`src/rtl/fetch_ctrl.sv`:
```
// Instruction fetch controller: steps the PC register, issues imem requests and
// hands fetched words to decode, handling redirects and squashed responses.
module fetch_ctrl #(
  parameter int unsigned XLEN   = 32,
  parameter int unsigned PC_INC = 4
) (
  input  logic            clk,
  input  logic            reset,
  input  logic [XLEN-1:0] curr_pc,
  output logic [XLEN-1:0] next_pc,
  output logic            pc_en,
  output logic            imem_req_valid,
  output logic [XLEN-1:0] imem_req_addr,
  input  logic            imem_req_ready,
  input  logic            imem_resp_valid,
  input  logic [XLEN-1:0] imem_resp_data,
  input  logic            redirect_valid,
  input  logic [XLEN-1:0] redirect_pc,
  output logic            inst_valid,
  output logic [XLEN-1:0] inst_data,
  output logic [XLEN-1:0] inst_pc,
  input  logic            inst_ready
);

  typedef enum logic [1:0] {
    S_REQ  = 2'd0,
    S_WAIT = 2'd1,
    S_OUT  = 2'd2
  } state_e;

  state_e          state_q, state_d;
  logic            drop_q, drop_d;
  logic            inst_valid_q, inst_valid_d;
  logic [XLEN-1:0] inst_data_q, inst_data_d;
  logic [XLEN-1:0] inst_pc_q, inst_pc_d;

  always_ff @(posedge clk) begin
    if (reset) begin
      state_q      <= S_REQ;
      drop_q       <= 1'b0;
      inst_valid_q <= 1'b0;
      inst_data_q  <= '0;
      inst_pc_q    <= '0;
    end else begin
      state_q      <= state_d;
      drop_q       <= drop_d;
      inst_valid_q <= inst_valid_d;
      inst_data_q  <= inst_data_d;
      inst_pc_q    <= inst_pc_d;
    end
  end

  // Next-state and PC-update logic; a redirect always wins the PC load.
  always_comb begin
    state_d      = state_q;
    drop_d       = drop_q;
    inst_valid_d = inst_valid_q;
    inst_data_d  = inst_data_q;
    inst_pc_d    = inst_pc_q;
    pc_en        = 1'b0;
    next_pc      = '0;

    if (redirect_valid) begin
      pc_en   = 1'b1;
      next_pc = {redirect_pc[XLEN-1:2], 2'b00};
    end

    unique case (state_q)
      S_REQ: begin
        if (!redirect_valid && imem_req_ready) begin
          state_d = S_WAIT;
          drop_d  = 1'b0;
        end
      end
      S_WAIT: begin
        if (drop_q) begin
          if (imem_resp_valid) begin
            drop_d  = 1'b0;
            state_d = S_REQ;
          end
        end else if (imem_resp_valid) begin
          if (redirect_valid) begin
            state_d = S_REQ;
          end else begin
            inst_data_d  = imem_resp_data;
            inst_pc_d    = curr_pc;
            inst_valid_d = 1'b1;
            pc_en        = 1'b1;
            next_pc      = curr_pc + XLEN'(PC_INC);
            state_d      = S_OUT;
          end
        end else if (redirect_valid) begin
          // Response for the old PC is still in flight and must be swallowed.
          drop_d = 1'b1;
        end
      end
      S_OUT: begin
        if (redirect_valid || inst_ready) begin
          inst_valid_d = 1'b0;
          state_d      = S_REQ;
        end
      end
      default: state_d = S_REQ;
    endcase
  end

  // Gate the request with redirect so a stale curr_pc is never issued.
  assign imem_req_valid = (state_q == S_REQ) && !redirect_valid;
  assign imem_req_addr  = curr_pc;
  assign inst_valid     = inst_valid_q;
  assign inst_data      = inst_data_q;
  assign inst_pc        = inst_pc_q;

endmodule

```
`config.mk`:
```
export PLATFORM = ihp-sg13g2
export DESIGN_NAME = fetch_ctrl
export DESIGN_NICKNAME = d
export VERILOG_FILES = /design/src/rtl/fetch_ctrl.sv
export SDC_FILE = /design/constraint.sdc
export NUM_CORES = 1
export LEC_CHECK = 0
export ABC_CLOCK_PERIOD_IN_PS = 2300
export BUFFER_PORTS_ARGS = -buffer_cell sg13g2_buf_2
export CAP_MARGIN = 40
export CELL_PAD_IN_SITES_DETAIL_PLACEMENT = 1
export CELL_PAD_IN_SITES_GLOBAL_PLACEMENT = 1
export CORE_MARGIN = 20
export CORE_UTILIZATION = 34
export CTS_CLUSTER_SIZE = 4
export DETAILED_ROUTE_END_ITERATION = 10
export PLACE_DENSITY_LB_ADDON = 0.1
export SKIP_LAST_GASP = 1
export SYNTH_ARGS = -nofsm -noshare
export SYNTH_HDL_FRONTEND = slang
export SYNTH_SLANG_ARGS = --single-unit
```
`constraint.sdc`:
```
create_clock -name clk -period 2.3 [get_ports clk]
set_input_delay 0.69 -clock clk [delete_from_list [all_inputs] [get_ports clk]]
set_output_delay 0.69 -clock clk [all_outputs]
set_load 0.01 [all_outputs]
```
Yosys cells after proc, flatten, opt, wreduce, memory -nomap -nowiden:

Index checks and enable logic that the tools add are counted.

* register bits: 68
* bits of input ports: 102
* output and inout port bits: 131
* logic and storage cells: 53

* $add $sub $neg: 1
* equal/unequal tests: 7
* muxes and demuxes: 27
* bitwise operators: 2
* reduce and logical (&&, ||, !) cells: 11

Operators with widths (number)
* two-way mux 32 bit: 5
* adder 32 x 3 -> 32 bit, second input constant: 1
* two-way mux 1 bit: 13
* two-way mux 2 bit: 6
* != test 2 bit, second input constant: 5
* case mux 2 bit (3 select lines): 1
* AND reduction 5 bit: 1
* case mux 1 bit (2 select lines): 2
* AND reduction 4 bit: 1
* nonzero test 2 bit: 2
* AND reduction 3 bit: 1
* == test 2 x 1 -> 1 bit, second input constant: 1
* == test 2 bit, second input constant: 1
* logical AND 1 bit: 2
* logical NOT 2 bit: 1
* inverter 1 bit: 2
* AND reduction 2 bit: 1
* logical NOT 1 bit: 1
* logical OR 1 bit: 1

Longest topological paths before layout:

Gate-level depths: netlist of the first run.

* depth in word-level cells: 5
* depth in mapped cells: 8
* mapped depth without buffers: 5

Least setup slack after synthesis of the first run:

Ideal clock, no wire load.

* path type: input to output
* start point: in curr_pc[5]
* end point: out next_pc[24]
* arrival: 1.598 ns
* data required time: 1.610 ns
* path slack: 0.012 ns
* stages: 6
* path buffers: 1
* cell sequence: nand4_1 > buf_4 > nor4_2 > nand4_1 > xor2_1 > o21ai_1

* longest elaborated chain between the ends: 5

Ends and longest elaborated chain
* start, declared: line 9 `input logic [XLEN-1:0] curr_pc,`
* adder 32 x 3 -> 32 bit: line 89 `next_pc = curr_pc + XLEN'(PC_INC);`
* two-way mux 32 bit: line 82 `if (redirect_valid) begin`
* two-way mux 32 bit: line 81 `end else if (imem_resp_valid) begin`
* two-way mux 32 bit: line 76 `if (drop_q) begin`
* two-way mux 32 bit: line 68 `unique case (state_q)`
* end, declared: line 10 `output logic [XLEN-1:0] next_pc,`

Every way passes these cells.

Worst setup path in the final report of the first run:

* start point: in curr_pc[17]
* end point: out next_pc[24]

Same word-level chain as after synthesis.

==> key figures, run 1 <==
STA
  – Slew HR: 0.916
  – Final setup margin: -0.223 ns
  – Max-fanout violation count: 1
  – Tmin final: 2.52 ns
  – Fmax: 396 MHz
  – RSZ-0062 raised after global routing: true
  – Actual slew at the worst max-slew pin: 0.210 ns
  – Layout Skew: 0.00500 ns
  – Final setup fails: 21
  – Final Slew Violations: 0
  – Final Cycle Share: 1.10
  – Count of final hold-check violations: 0

Clock tree
  – CTS Buf Count: 17
  – Clock Sinks: 68
  – Clock Tree Buf Depth: 2
  – Clk Latency, worst-skew pair: 0.29 ns
  – CTS root buf: buf_8
  – CTS tree: done
  – Worst-path clk slew: 0.03 ns
  – H-tree levels: 4

Status
  – Status: finished, violations left
  – Failing checks: fanout limit, setup timing

Drt
  – DRT Pass-1 Iters: 4
  – Remaining DRCs: 0
  – ANT nets after route: 0
  – Post-Route WL: 22,900 um
  – Via density: 4.94
  – Vias: 4,234
  – WL/cell: 26.8 um
  – Initial DRC count: 178

Global routing
  – Vias in the first global route: 4,619
  – Initial antenna violation count: 0
  – First-pass GRT wire length: 33,800 um
  – Largest net degree at the start of global routing: 17
  – GRT Total Usage: 0.0912
  – Gr ovfl total: 0

Setup path
  – Required @ worst endpoint: 1.61 ns
  – Slowest-stage cell, CP: nor4_2
  – Worst path max stage delay: 0.19 ns
  – Crit. End Element: output pin
  – Cell breakdown of the critical path: buf_16 -> nand4_1 -> buf_4 -> nor4_2 -> buf_8 -> nand4_1 -> xor2_1 -> o21ai_1 -> buf_2
  – WP data arrival: 1.83 ns
  – Crit-path max FO: 6
  – Cell mode on critical path: nand4_1
  – Setup CP Type: input pin to output pin
  – Startpoint types: input pin

Floorplan
  – Tap cells: 0
  – Initial core utilization: 0.348
  – Die Y: 183 um
  – Std-Cell Rows: 37
  – Core area: 19,900 um2
  – I/O pin count: 233
  – Die extent in x: 183 um
  – Die area: 33,400 um2

Job
  – Max cap viols: 0

Synthesis
  – Post-Synthesis Cells: 485
  – Seq/Total Area, Yosys: 0.481
  – Yosys warns: 1
  – Leading area contributor after synthesis: dfrbpq_1
  – Mapped Avg Cell Area: 14.3 um2
  – Area share of the largest cell type after synthesis: 0.481
  – Synth top area cells: dfrbpq_1, nand2_1, a21oi_1, buf_1, xor2_1
  – Synthesized cell area: 6920 um2
  – Flops & latches, synth: 68
  – Synth cell types: 25

Pwr
  – Clock power share: 0.436
  – Seq pwr share: 0.476
  – Power density cells: 314 nW/um2
  – Lkg Pwr: 539 nW
  – Switching Fraction: 0.176
  – P_sw: 604 uW
  – Peak supply drop: 3.99 mV
  – Pint: 2.82 mW
  – Combinational share of power: 0.088

Cells and area
  – Layout fillers: 1,474
  – Share of layout cells above drive strength 1: 0.329
  – Layout Nets: 949
  – Design Area, Final: 10,900 um2
  – Most frequent cells in the layout: buf_2, nand2_1, buf_1
  – Leading cell type in the layout, fill and taps excluded: buf_2
  – Ant. Diodes: 0
  – Area Growth Syn to Fin: 57.8%

Place
  – Worst Setup Slack post-DPL: -0.236 ns
  – DPL Wire Length: 19,300 um
  – Port buffer count: 230
  – Gp weighted congestion: 0.598
  – Area post-placement: 9840 um2

Hold path
  – Worst hold-check path type: flop to flop
==> synthesized netlist by cell type <==
cell type / count
nor4_2: 3
and2_1: 2
nand3_1: 8
nand2_1: 162
nor4_1: 2
xor2_1: 22
nor2b_1: 2
a22oi_1: 8
inv_1: 13
nor3_1: 9
nand2b_1: 3
and3_1: 1
buf_4: 1
nor2_1: 5
buf_2: 4
o21ai_1: 21
a21o_1: 3
a21oi_1: 68
buf_1: 58
dfrbpq_1: 68
nand3b_1: 2
nor2_2: 1
tiehi: 1
nand4_1: 11
xnor2_1: 7
==> cell families (layout without fill, tap and decap cells) <==
family	Yosys count	count (layout)	share of synthesized area
buffers and inverters	76	381	0.0784
xor gates and xnor gates	29	29	0.0608
and+or+nand+nor	211	211	0.244
AOI/OAI and AO/OA	100	100	0.135
DFF	68	68	0.481
other	1	68	0.00105
==> path summary, 6_finish.rpt <==
path | startpoint | to | slack (ns) | depth (start not counted)
worst min-delay path | inst_data[14]$_SDFFE_PP0P_ | inst_data[14]$_SDFFE_PP0P_ | 0.29 | 2
worst max register to register | state_q[0]$_SDFFE_PP0P_ | inst_data[4]$_SDFFE_PP0P_ | 0.52 | 9
worst max-delay path | curr_pc[17] | next_pc[24] | -0.22 | 9
worst min register to register | inst_data[14]$_SDFFE_PP0P_ | inst_data[14]$_SDFFE_PP0P_ | 0.29 | 2
==> power groups by stage <==
stage | registers [mW] | logic [mW] | clock network (mW)
final | 1.63 | 0.301 | 1.49
after global routing | 1.63 | 0.330 | 1.58
after CTS | 1.63 | 0.301 | 1.53
after detailed placement | 1.65 | 0.287 | 0
after global placement | 1.64 | 0.282 | 0
after floorplan | 1.65 | 0.111 | 0
==> critical path: cells and delay by family <==
family          cells  cell delay [ns]
simple gates        3             0.48
buf+inv             4             0.42
xor+xnor            1             0.14
compound gates      1             0.11
==> per-layer routing <==
| layer | vias to the layer above | wire (um) | global-route usage |
|---|---|---|---|
| Metal1 | 2289 | - | - |
| Metal2 | 1914 | 13100 | 0.238 |
| Metal3 | 29 | 9710 | 0.139 |
| Metal4 | 2 | 145 | 0 |
| Metal5 | - | 7 | 0 |
==> stage by stage <==
| step | hold slack, ns | util | TNS, ns | power [mW] | cells |
|---|---|---|---|---|---|
| after global placement | 0.285 | 0.495 | -2.56 | 1.93 | 819 |
| final | 0.294 | 0.549 | -3.36 | 3.43 | 857 |
| after floorplan | 0.278 | - | 0 | 1.76 | 552 |
| after global routing | 0.307 | 0.549 | -5.14 | 3.55 | 857 |
| after CTS | 0.299 | 0.547 | -3.19 | 3.46 | 852 |
| after detailed placement | 0.290 | 0.495 | -3.01 | 1.93 | 819 |
==> flip-flops by register name, summed over array words and instances (netlist names) <==
name and count:
drop_q 1, inst_data 32, inst_pc 32, inst_valid 1
state_q 2
==> layout make-up <==
| type | count | area [um2] | area share |
|---|---|---|---|
| clock buffer | 17 | 749 | 0.0686 |
| clock inverter | 12 | 65.3 | 0.00598 |
| inverter | 13 | 70.8 | 0.00648 |
| multi-input combinational | 340 | 3070 | 0.281 |
| sequential | 68 | 3330 | 0.305 |
| tie | 68 | 494 | 0.0452 |
| timing repair buffer | 339 | 3140 | 0.287 |
==> timing repair <==
item,CTS,global route
gates resized for setup,18,6
endpoints found under the setup margin,20,24
pin swaps,21,17
hold buffers,0,0
setup buffers,5,6
(Power assumes the default switching activity.)
==> run 2, diff against run 1 <==
--- a/config.mk
+++ b/config.mk
@@ -15,6 +15,7 @@
 export CTS_CLUSTER_SIZE = 4
 export DETAILED_ROUTE_END_ITERATION = 10
 export PLACE_DENSITY_LB_ADDON = 0.1
+export SETUP_SLACK_MARGIN = 0.3
 export SKIP_LAST_GASP = 1
 export SYNTH_ARGS = -nofsm -noshare
 export SYNTH_HDL_FRONTEND = slang
==> key figures, run 2 (synthesized netlist as in run 1, its figures left out) <==
Clock tree
  – Clk Latency, worst-skew pair: 0.29 ns (about the same)
  – Clock Tree Buf Depth: 2 (unchanged)
  – H-tree levels: 4 (unchanged)
  – CTS Buf Count: 17 (unchanged)
  – CTS tree: done
  – Clock Sinks: 68 (unchanged)
  – Hold buffers post-CTS: 0 (unchanged)
  – CTS root buf: buf_8
  – Worst-path clk slew: 0.03 ns (about the same)

Status
  – Status: finished, violations left
  – Failing checks: fanout limit, setup timing

Setup path
  – Required @ worst endpoint: 1.61 ns (about the same)
  – Cell mode on critical path: buf_2
  – WP data arrival: 1.75 ns (-0.08 ns)
  – Crit-path max FO: 8 (+2)
  – Slowest-stage cell, CP: nor4_2
  – Startpoint types: input pin
  – Worst r2r src: state_q[0]$_SDFFE_PP0P_
  – Worst R2R End: inst_data[0]$_SDFFE_PP0P_
  – CP top delay family: buffers and inverters
  – Crit. End Element: output pin
  – Setup CP Type: input pin to output pin
  – Worst path max stage delay: 0.17 ns (-0.02 ns)
  – Reg2reg path depth: 11 (+2)
  – Cell breakdown of the critical path: buf_2 -> nand4_1 -> buf_4 -> nor4_2 -> buf_8 -> buf_1 -> nand2_2 -> xor2_1 -> o21ai_1 -> buf_2
  – WP buf/inv: 5 (+1)
  – Slack of the worst reg-to-reg path: 0.65 ns (+0.13 ns)

Floorplan
  – I/O pin count: 233 (unchanged)
  – Initial core utilization: 0.348 (unchanged)
  – Core area: 19,900 um2 (unchanged)
  – Die Y: 183 um (unchanged)
  – Die area: 33,400 um2 (unchanged)
  – Tap cells: 0 (unchanged)
  – Die extent in x: 183 um (unchanged)
  – Std-Cell Rows: 37 (unchanged)

Place
  – DPL Wire Length: 19,300 um (about the same)
  – Port buffer count: 230 (unchanged)
  – Area post-placement: 9790 um2 (-0.57%)
  – Gp weighted congestion: 0.590 (-1.3%)

STA
  – Final setup margin: -0.138 ns (+0.0851 ns)
  – Fmax: 410 MHz (+3.5%)
  – Count of final hold-check violations: 0 (unchanged)
  – Tmin final: 2.44 ns (-0.0851 ns)
  – Layout Skew: 0.00403 ns (-0.000962 ns)
  – Actual slew at the worst max-slew pin: 0.179 ns (-0.0316 ns)
  – Final setup fails: 24 (+14%)
  – Final Slew Violations: 0 (unchanged)
  – RSZ-0062 raised after global routing: true
  – Slew HR: 0.929 (+0.0126)
  – Max-fanout violation count: 1 (unchanged)
  – Final Cycle Share: 1.06 (-0.0370)

Cells and area
  – Design Area, Final: 11,000 um2 (+0.78%)
  – Share of layout cells above drive strength 1: 0.349 (+0.0195)
  – Most frequent cells in the layout: buf_2, nand2_1, buf_1
  – Ant. Diodes: 0 (unchanged)
  – Leading cell type in the layout, fill and taps excluded: buf_2
  – Area Growth Syn to Fin: 59.0%
  – Final Util: 0.554 (+0.00429)
  – Layout Nets: 947 (-0.21%)

Pwr
  – Clock power share: 0.436 (about the same)
  – Combinational share of power: 0.088 (about the same)
  – Power density cells: 312 nW/um2 (-0.66%)
  – Lkg Pwr: 538 nW (about the same)
  – Pint: 2.82 mW (about the same)
  – Peak supply drop: 3.37 mV (-16%)
  – Switching Fraction: 0.177 (+0.000934)
  – Seq pwr share: 0.476 (about the same)
  – P_sw: 608 uW (+0.64%)

Job
  – Max cap viols: 0 (unchanged)

Drt
  – DRT Pass-1 Iters: 4 (unchanged)
  – Via density: 5.02 (+1.6%)
  – Initial DRC count: 153 (-14%)
  – Vias: 4,293 (+1.4%)
  – WL/cell: 27.1 um (+1.3%)
  – Post-Route WL: 23,200 um (+1.1%)
  – Remaining DRCs: 0 (unchanged)
  – ANT nets after route: 0 (unchanged)

Global routing
  – Gr ovfl total: 0 (unchanged)
  – Initial antenna violation count: 0 (unchanged)
  – Largest net degree at the start of global routing: 17 (unchanged)
  – First-pass GRT wire length: 34,300 um (+1.5%)
  – GRT Total Usage: 0.0924 (+0.00118)
  – Vias in the first global route: 4,596 (-0.50%)

Hold path
  – Worst hold-check path type: flop to flop
  – Number of cells on the worst hold path: 2 (unchanged)
  – HP Start: inst_data[6]$_SDFFE_PP0P_
  – Worst Hold End: inst_data[6]$_SDFFE_PP0P_
[run 2: cell count changes in the layout (fill, tap and decap cells not counted), sizes merged]
cell and change:
buf -2
[run 2: per-layer routing]
metal,up-vias,wire [um],global-route usage
Metal5,-,0,0
Metal4,0,380,0
Metal3,53,9530,0.138
Metal2,1954,13300,0.243
Metal1,2286,-,-
[run 2: what timing repair did]
action                     in CTS  in global routing
resized for setup              18                 17
setup endpoints to repair      31                 33
pin swaps                      15                 18
setup buffers                   8                  8
[run 2: tightest hold or removal path, stage by stage, from the launching register on]
cell	delay, ns
dfrbpq_1	0.17
nand2_1	0.03
a21oi_1	0.05
[run 2: layout make-up]
class | instances | area [um2]
timing repair buffer | 337 | 3160
sequential | 68 | 3330
inverter | 13 | 74.4
fill | 1452 | 8870
tie | 68 | 494
clock inverter | 12 | 65.3
multi-input combinational | 340 | 3120
clock buffer | 17 | 749
[run 2: power groups by stage]
| stage | Clock, mW | Combinational, mW | Sequential, mW |
|---|---|---|---|
| 6_report | 1.50 | 0.302 | 1.63 |
| 2_1_floorplan | 0 | 0.112 | 1.65 |
| 4_1_cts | 1.53 | 0.295 | 1.63 |
| 5_1_grt | 1.58 | 0.331 | 1.63 |
| 3_3_place_gp | 0 | 0.277 | 1.64 |
| 3_5_place_dp | 0 | 0.284 | 1.65 |
[run 2: how the worst max path moves through the flow]
| stage | cells past startpoint | start | endpoint |
|---|---|---|---|
| finish | 10 | curr_pc[17] | next_pc[21] |
| global route | 9 | curr_pc[5] | next_pc[24] |
| CTS | 9 | curr_pc[5] | next_pc[28] |
| detailed placement | 9 | curr_pc[5] | next_pc[24] |
| global placement | 9 | curr_pc[5] | next_pc[24] |
| floorplan | 5 | curr_pc[8] | next_pc[24] |
[run 2: per-stage QoR]
stage               cells  worst slack [ns]  setup TNS, ns  power (mW)  hold WS (ns)
floorplan             552            0.0438              0        1.76         0.288
detailed placement    810            -0.153          -2.02        1.93         0.290
finish                855            -0.138          -1.83        3.43         0.297
global route          855            -0.269          -4.36        3.54         0.308
CTS                   847            -0.153          -2.01        3.45         0.299
global placement      810            -0.142          -1.91        1.92         0.284
==> run 3, diff against run 2 <==
--- a/config.mk
+++ b/config.mk
@@ -5,13 +5,14 @@
 export SDC_FILE = /design/constraint.sdc
 export NUM_CORES = 1
 export LEC_CHECK = 0
+export ABC_AREA = 1
 export ABC_CLOCK_PERIOD_IN_PS = 2300
 export BUFFER_PORTS_ARGS = -buffer_cell sg13g2_buf_2
 export CAP_MARGIN = 40
 export CELL_PAD_IN_SITES_DETAIL_PLACEMENT = 1
 export CELL_PAD_IN_SITES_GLOBAL_PLACEMENT = 1
 export CORE_MARGIN = 20
-export CORE_UTILIZATION = 34
+export CORE_UTILIZATION = 33
 export CTS_CLUSTER_SIZE = 4
 export DETAILED_ROUTE_END_ITERATION = 10
 export PLACE_DENSITY_LB_ADDON = 0.1
==> key figures, run 3 <==
Status
  – Status: finished, violations left
  – Failing checks: fanout limit, setup timing

Clock tree
  – Clock Sinks: 68 (unchanged)
  – H-tree levels: 4 (unchanged)
  – CTS root buf: buf_8
  – CTS tree: done
  – Clk Latency, worst-skew pair: 0.30 ns (about the same)
  – Worst-path clk slew: 0.03 ns (about the same)
  – CTS Buf Count: 17 (unchanged)
  – Hold buffers post-CTS: 0 (unchanged)
  – Clock Tree Buf Depth: 2 (unchanged)

Setup path
  – Setup CP Type: input pin to output pin
  – Startpoint types: input pin
  – Cell mode on critical path: buf_1
  – Crit-path max FO: 2 (-6)
  – Crit. End Element: output pin
  – WP data arrival: 3.01 ns (+1.26 ns)
  – Slowest-stage cell, CP: nor3_2
  – Required @ worst endpoint: 1.61 ns (about the same)
  – Worst path max stage delay: 0.16 ns (about the same)

Cells and area
  – Most frequent cells in the layout: buf_2, buf_1, o21ai_1
  – Layout Nets: 1,118 (+18%)
  – Layout fillers: 1,475 (+1.6%)
  – Area Growth Syn to Fin: 87.8%
  – Design Area, Final: 12,700 um2 (+15%)
  – Cell Count, Final, Fillers Out: 1,026 (+20%)
  – Leading cell type in the layout, fill and taps excluded: buf_2
  – Share of layout cells above drive strength 1: 0.337 (-0.0113)
  – Ant. Diodes: 0 (unchanged)

Synthesis
  – Main synth FF type: dfrbpq_1
  – Most numerous cell in the Yosys netlist: o21ai_1
  – Mapped Avg Cell Area: 13.8 um2 (-3.6%)
  – Post-Synthesis Cells: 492 (+1.4%)
  – Synth top area cells: dfrbpq_1, o21ai_1, a21oi_1, inv_1, buf_1
  – Synthesized cell area: 6770 um2 (-2.2%)
  – Seq/Total Area, Yosys: 0.492 (+0.0110)
  – Most frequent cells after synthesis: o21ai_1, inv_1, dfrbpq_1
  – Leading area contributor after synthesis: dfrbpq_1
  – Synth cell types: 24 (-4.0%)
  – Flops & latches, synth: 68 (unchanged)
  – Yosys warns: 1 (unchanged)
  – Area share of the largest cell type after synthesis: 0.492 (+0.0110)

STA
  – Max-fanout violation count: 1 (unchanged)
  – Final setup fails: 36 (+50%)
  – Final Slew Violations: 0 (unchanged)
  – Fmax: 270 MHz (-34%)
  – Final Cycle Share: 1.61 (+0.549)
  – Worst hold slack: 0.286 ns (-0.0110 ns)
  – Tmin final: 3.70 ns (+1.26 ns)
  – Layout Skew: 0.00603 ns (+0.00199 ns)
  – Count of final hold-check violations: 0 (unchanged)
  – RSZ-0062 raised after global routing: true
  – Slew HR: 0.894 (-0.0350)
  – Actual slew at the worst max-slew pin: 0.266 ns (+0.0878 ns)
  – Final setup margin: -1.40 ns (-1.26 ns)
  – Final setup TNS: -33.68 ns (-31.84 ns)

Drt
  – DRT Pass-1 Iters: 4 (unchanged)
  – ANT nets after route: 0 (unchanged)
  – Remaining DRCs: 0 (unchanged)
  – Post-Route WL: 31,600 um (+36%)
  – Via density: 5.46 (+8.7%)
  – WL/cell: 30.8 um (+14%)
  – Initial DRC count: 370 (+140%)
  – Vias: 5,600 (+30%)

Pwr
  – Lkg Pwr: 430 nW (-20%)
  – Post-route total power: 3.62 mW (+5.5%)
  – Peak supply drop: 8.66 mV (+160%)
  – Power density cells: 285 nW/um2 (-8.6%)

Global routing
  – Initial antenna violation count: 0 (unchanged)
  – Gr ovfl total: 0 (unchanged)
  – Vias in the first global route: 5,434 (+18%)
  – Largest net degree at the start of global routing: 17 (unchanged)
  – First-pass GRT wire length: 42,000 um (+22%)
  – GRT Total Usage: 0.114 (+0.0216)

Floorplan
  – Die area: 33,600 um2 (+0.57%)
  – I/O pin count: 233 (unchanged)
  – Die extent in x: 183 um (+0.28%)
  – Core area: 19,900 um2 (+0.34%)
  – Std-Cell Rows: 37 (unchanged)
  – Initial core utilization: 0.339 (-0.00891)
  – Die Y: 183 um (+0.28%)
  – Tap cells: 0 (unchanged)

Place
  – Inst Count DP: 822 (+1.5%)
  – Port buffer count: 230 (unchanged)
  – Area post-placement: 9700 um2 (-0.89%)
  – Gp weighted congestion: 0.585 (-0.88%)
  – DPL Wire Length: 19,200 um (-0.59%)

Job
  – Max cap viols: 0 (unchanged)

Hold path
  – Worst hold-check path type: flop to flop
==> run 3: worst max-delay path: cells and delay by family <==
kind / cells / cell delay, ns
buffers and inverters: 23 / 1.70
and+or+nand+nor: 5 / 0.56
AOI/OAI and AO/OA: 1 / 0.07
==> run 3: layout make-up <==
class | count | area, um2 | area share
timing repair buffer | 498 | 4960 | 0.390
sequential | 68 | 3330 | 0.262
multi-input combinational | 283 | 2650 | 0.209
clock buffer | 17 | 749 | 0.0590
tie | 68 | 494 | 0.0388
inverter | 80 | 459 | 0.0361
clock inverter | 12 | 65.3 | 0.00514
==> run 3: routing by layer <==
metal,track usage,routed length (um),up-vias,share of wire
Metal4,0.0118,2180,0,0.069
Metal5,0,0,-,0
Metal3,0.152,12100,257,0.38
Metal2,0.312,17300,2706,0.55
Metal1,-,-,2637,-
==> run 3: where the power goes <==
group / total (mW) / switching, mW / internal, mW
logic: 0.432 / 0.220 / 0.212
clock network: 1.53 / 0.479 / 1.06
registers: 1.65 / 0.0112 / 1.64
==> run 3: path summary, 6_finish.rpt <==
| check | start | endpoint | slack (ns) | depth (start not counted) |
|---|---|---|---|---|
| worst max-delay path | curr_pc[3] | next_pc[9] | -1.40 | 29 |
| worst min register to register | inst_data[8]$_SDFFE_PP0P_ | inst_data[8]$_SDFFE_PP0P_ | 0.29 | 2 |
| worst max register to register | state_q[0]$_SDFFE_PP0P_ | inst_data[20]$_SDFFE_PP0P_ | 0.64 | 10 |
| worst min-delay path | inst_data[8]$_SDFFE_PP0P_ | inst_data[8]$_SDFFE_PP0P_ | 0.29 | 2 |
==> run 3: cells by family after synthesis <==
kind of cell    count (synthesis)  synth area share
other cells                     1           0.00107
flops                          68             0.492
compound gates                162             0.220
buf+inv                       140             0.131
simple gates                  121             0.156
==> run 3: stage by stage <==
stage | util | worst slack [ns]
2_1_floorplan | - | -0.912
3_3_place_gp | 0.487 | -0.983
3_5_place_dp | 0.487 | -1.10
4_1_cts | 0.600 | -1.01
5_1_grt | 0.637 | -1.59
6_report | 0.637 | -1.40
==> run 3: what timing repair did <==
action | in CTS | in global routing
endpoints found under the setup margin | 32 | 39
pin swaps | 16 | 28
gates resized for setup | 36 | 83
setup buffers | 150 | 25
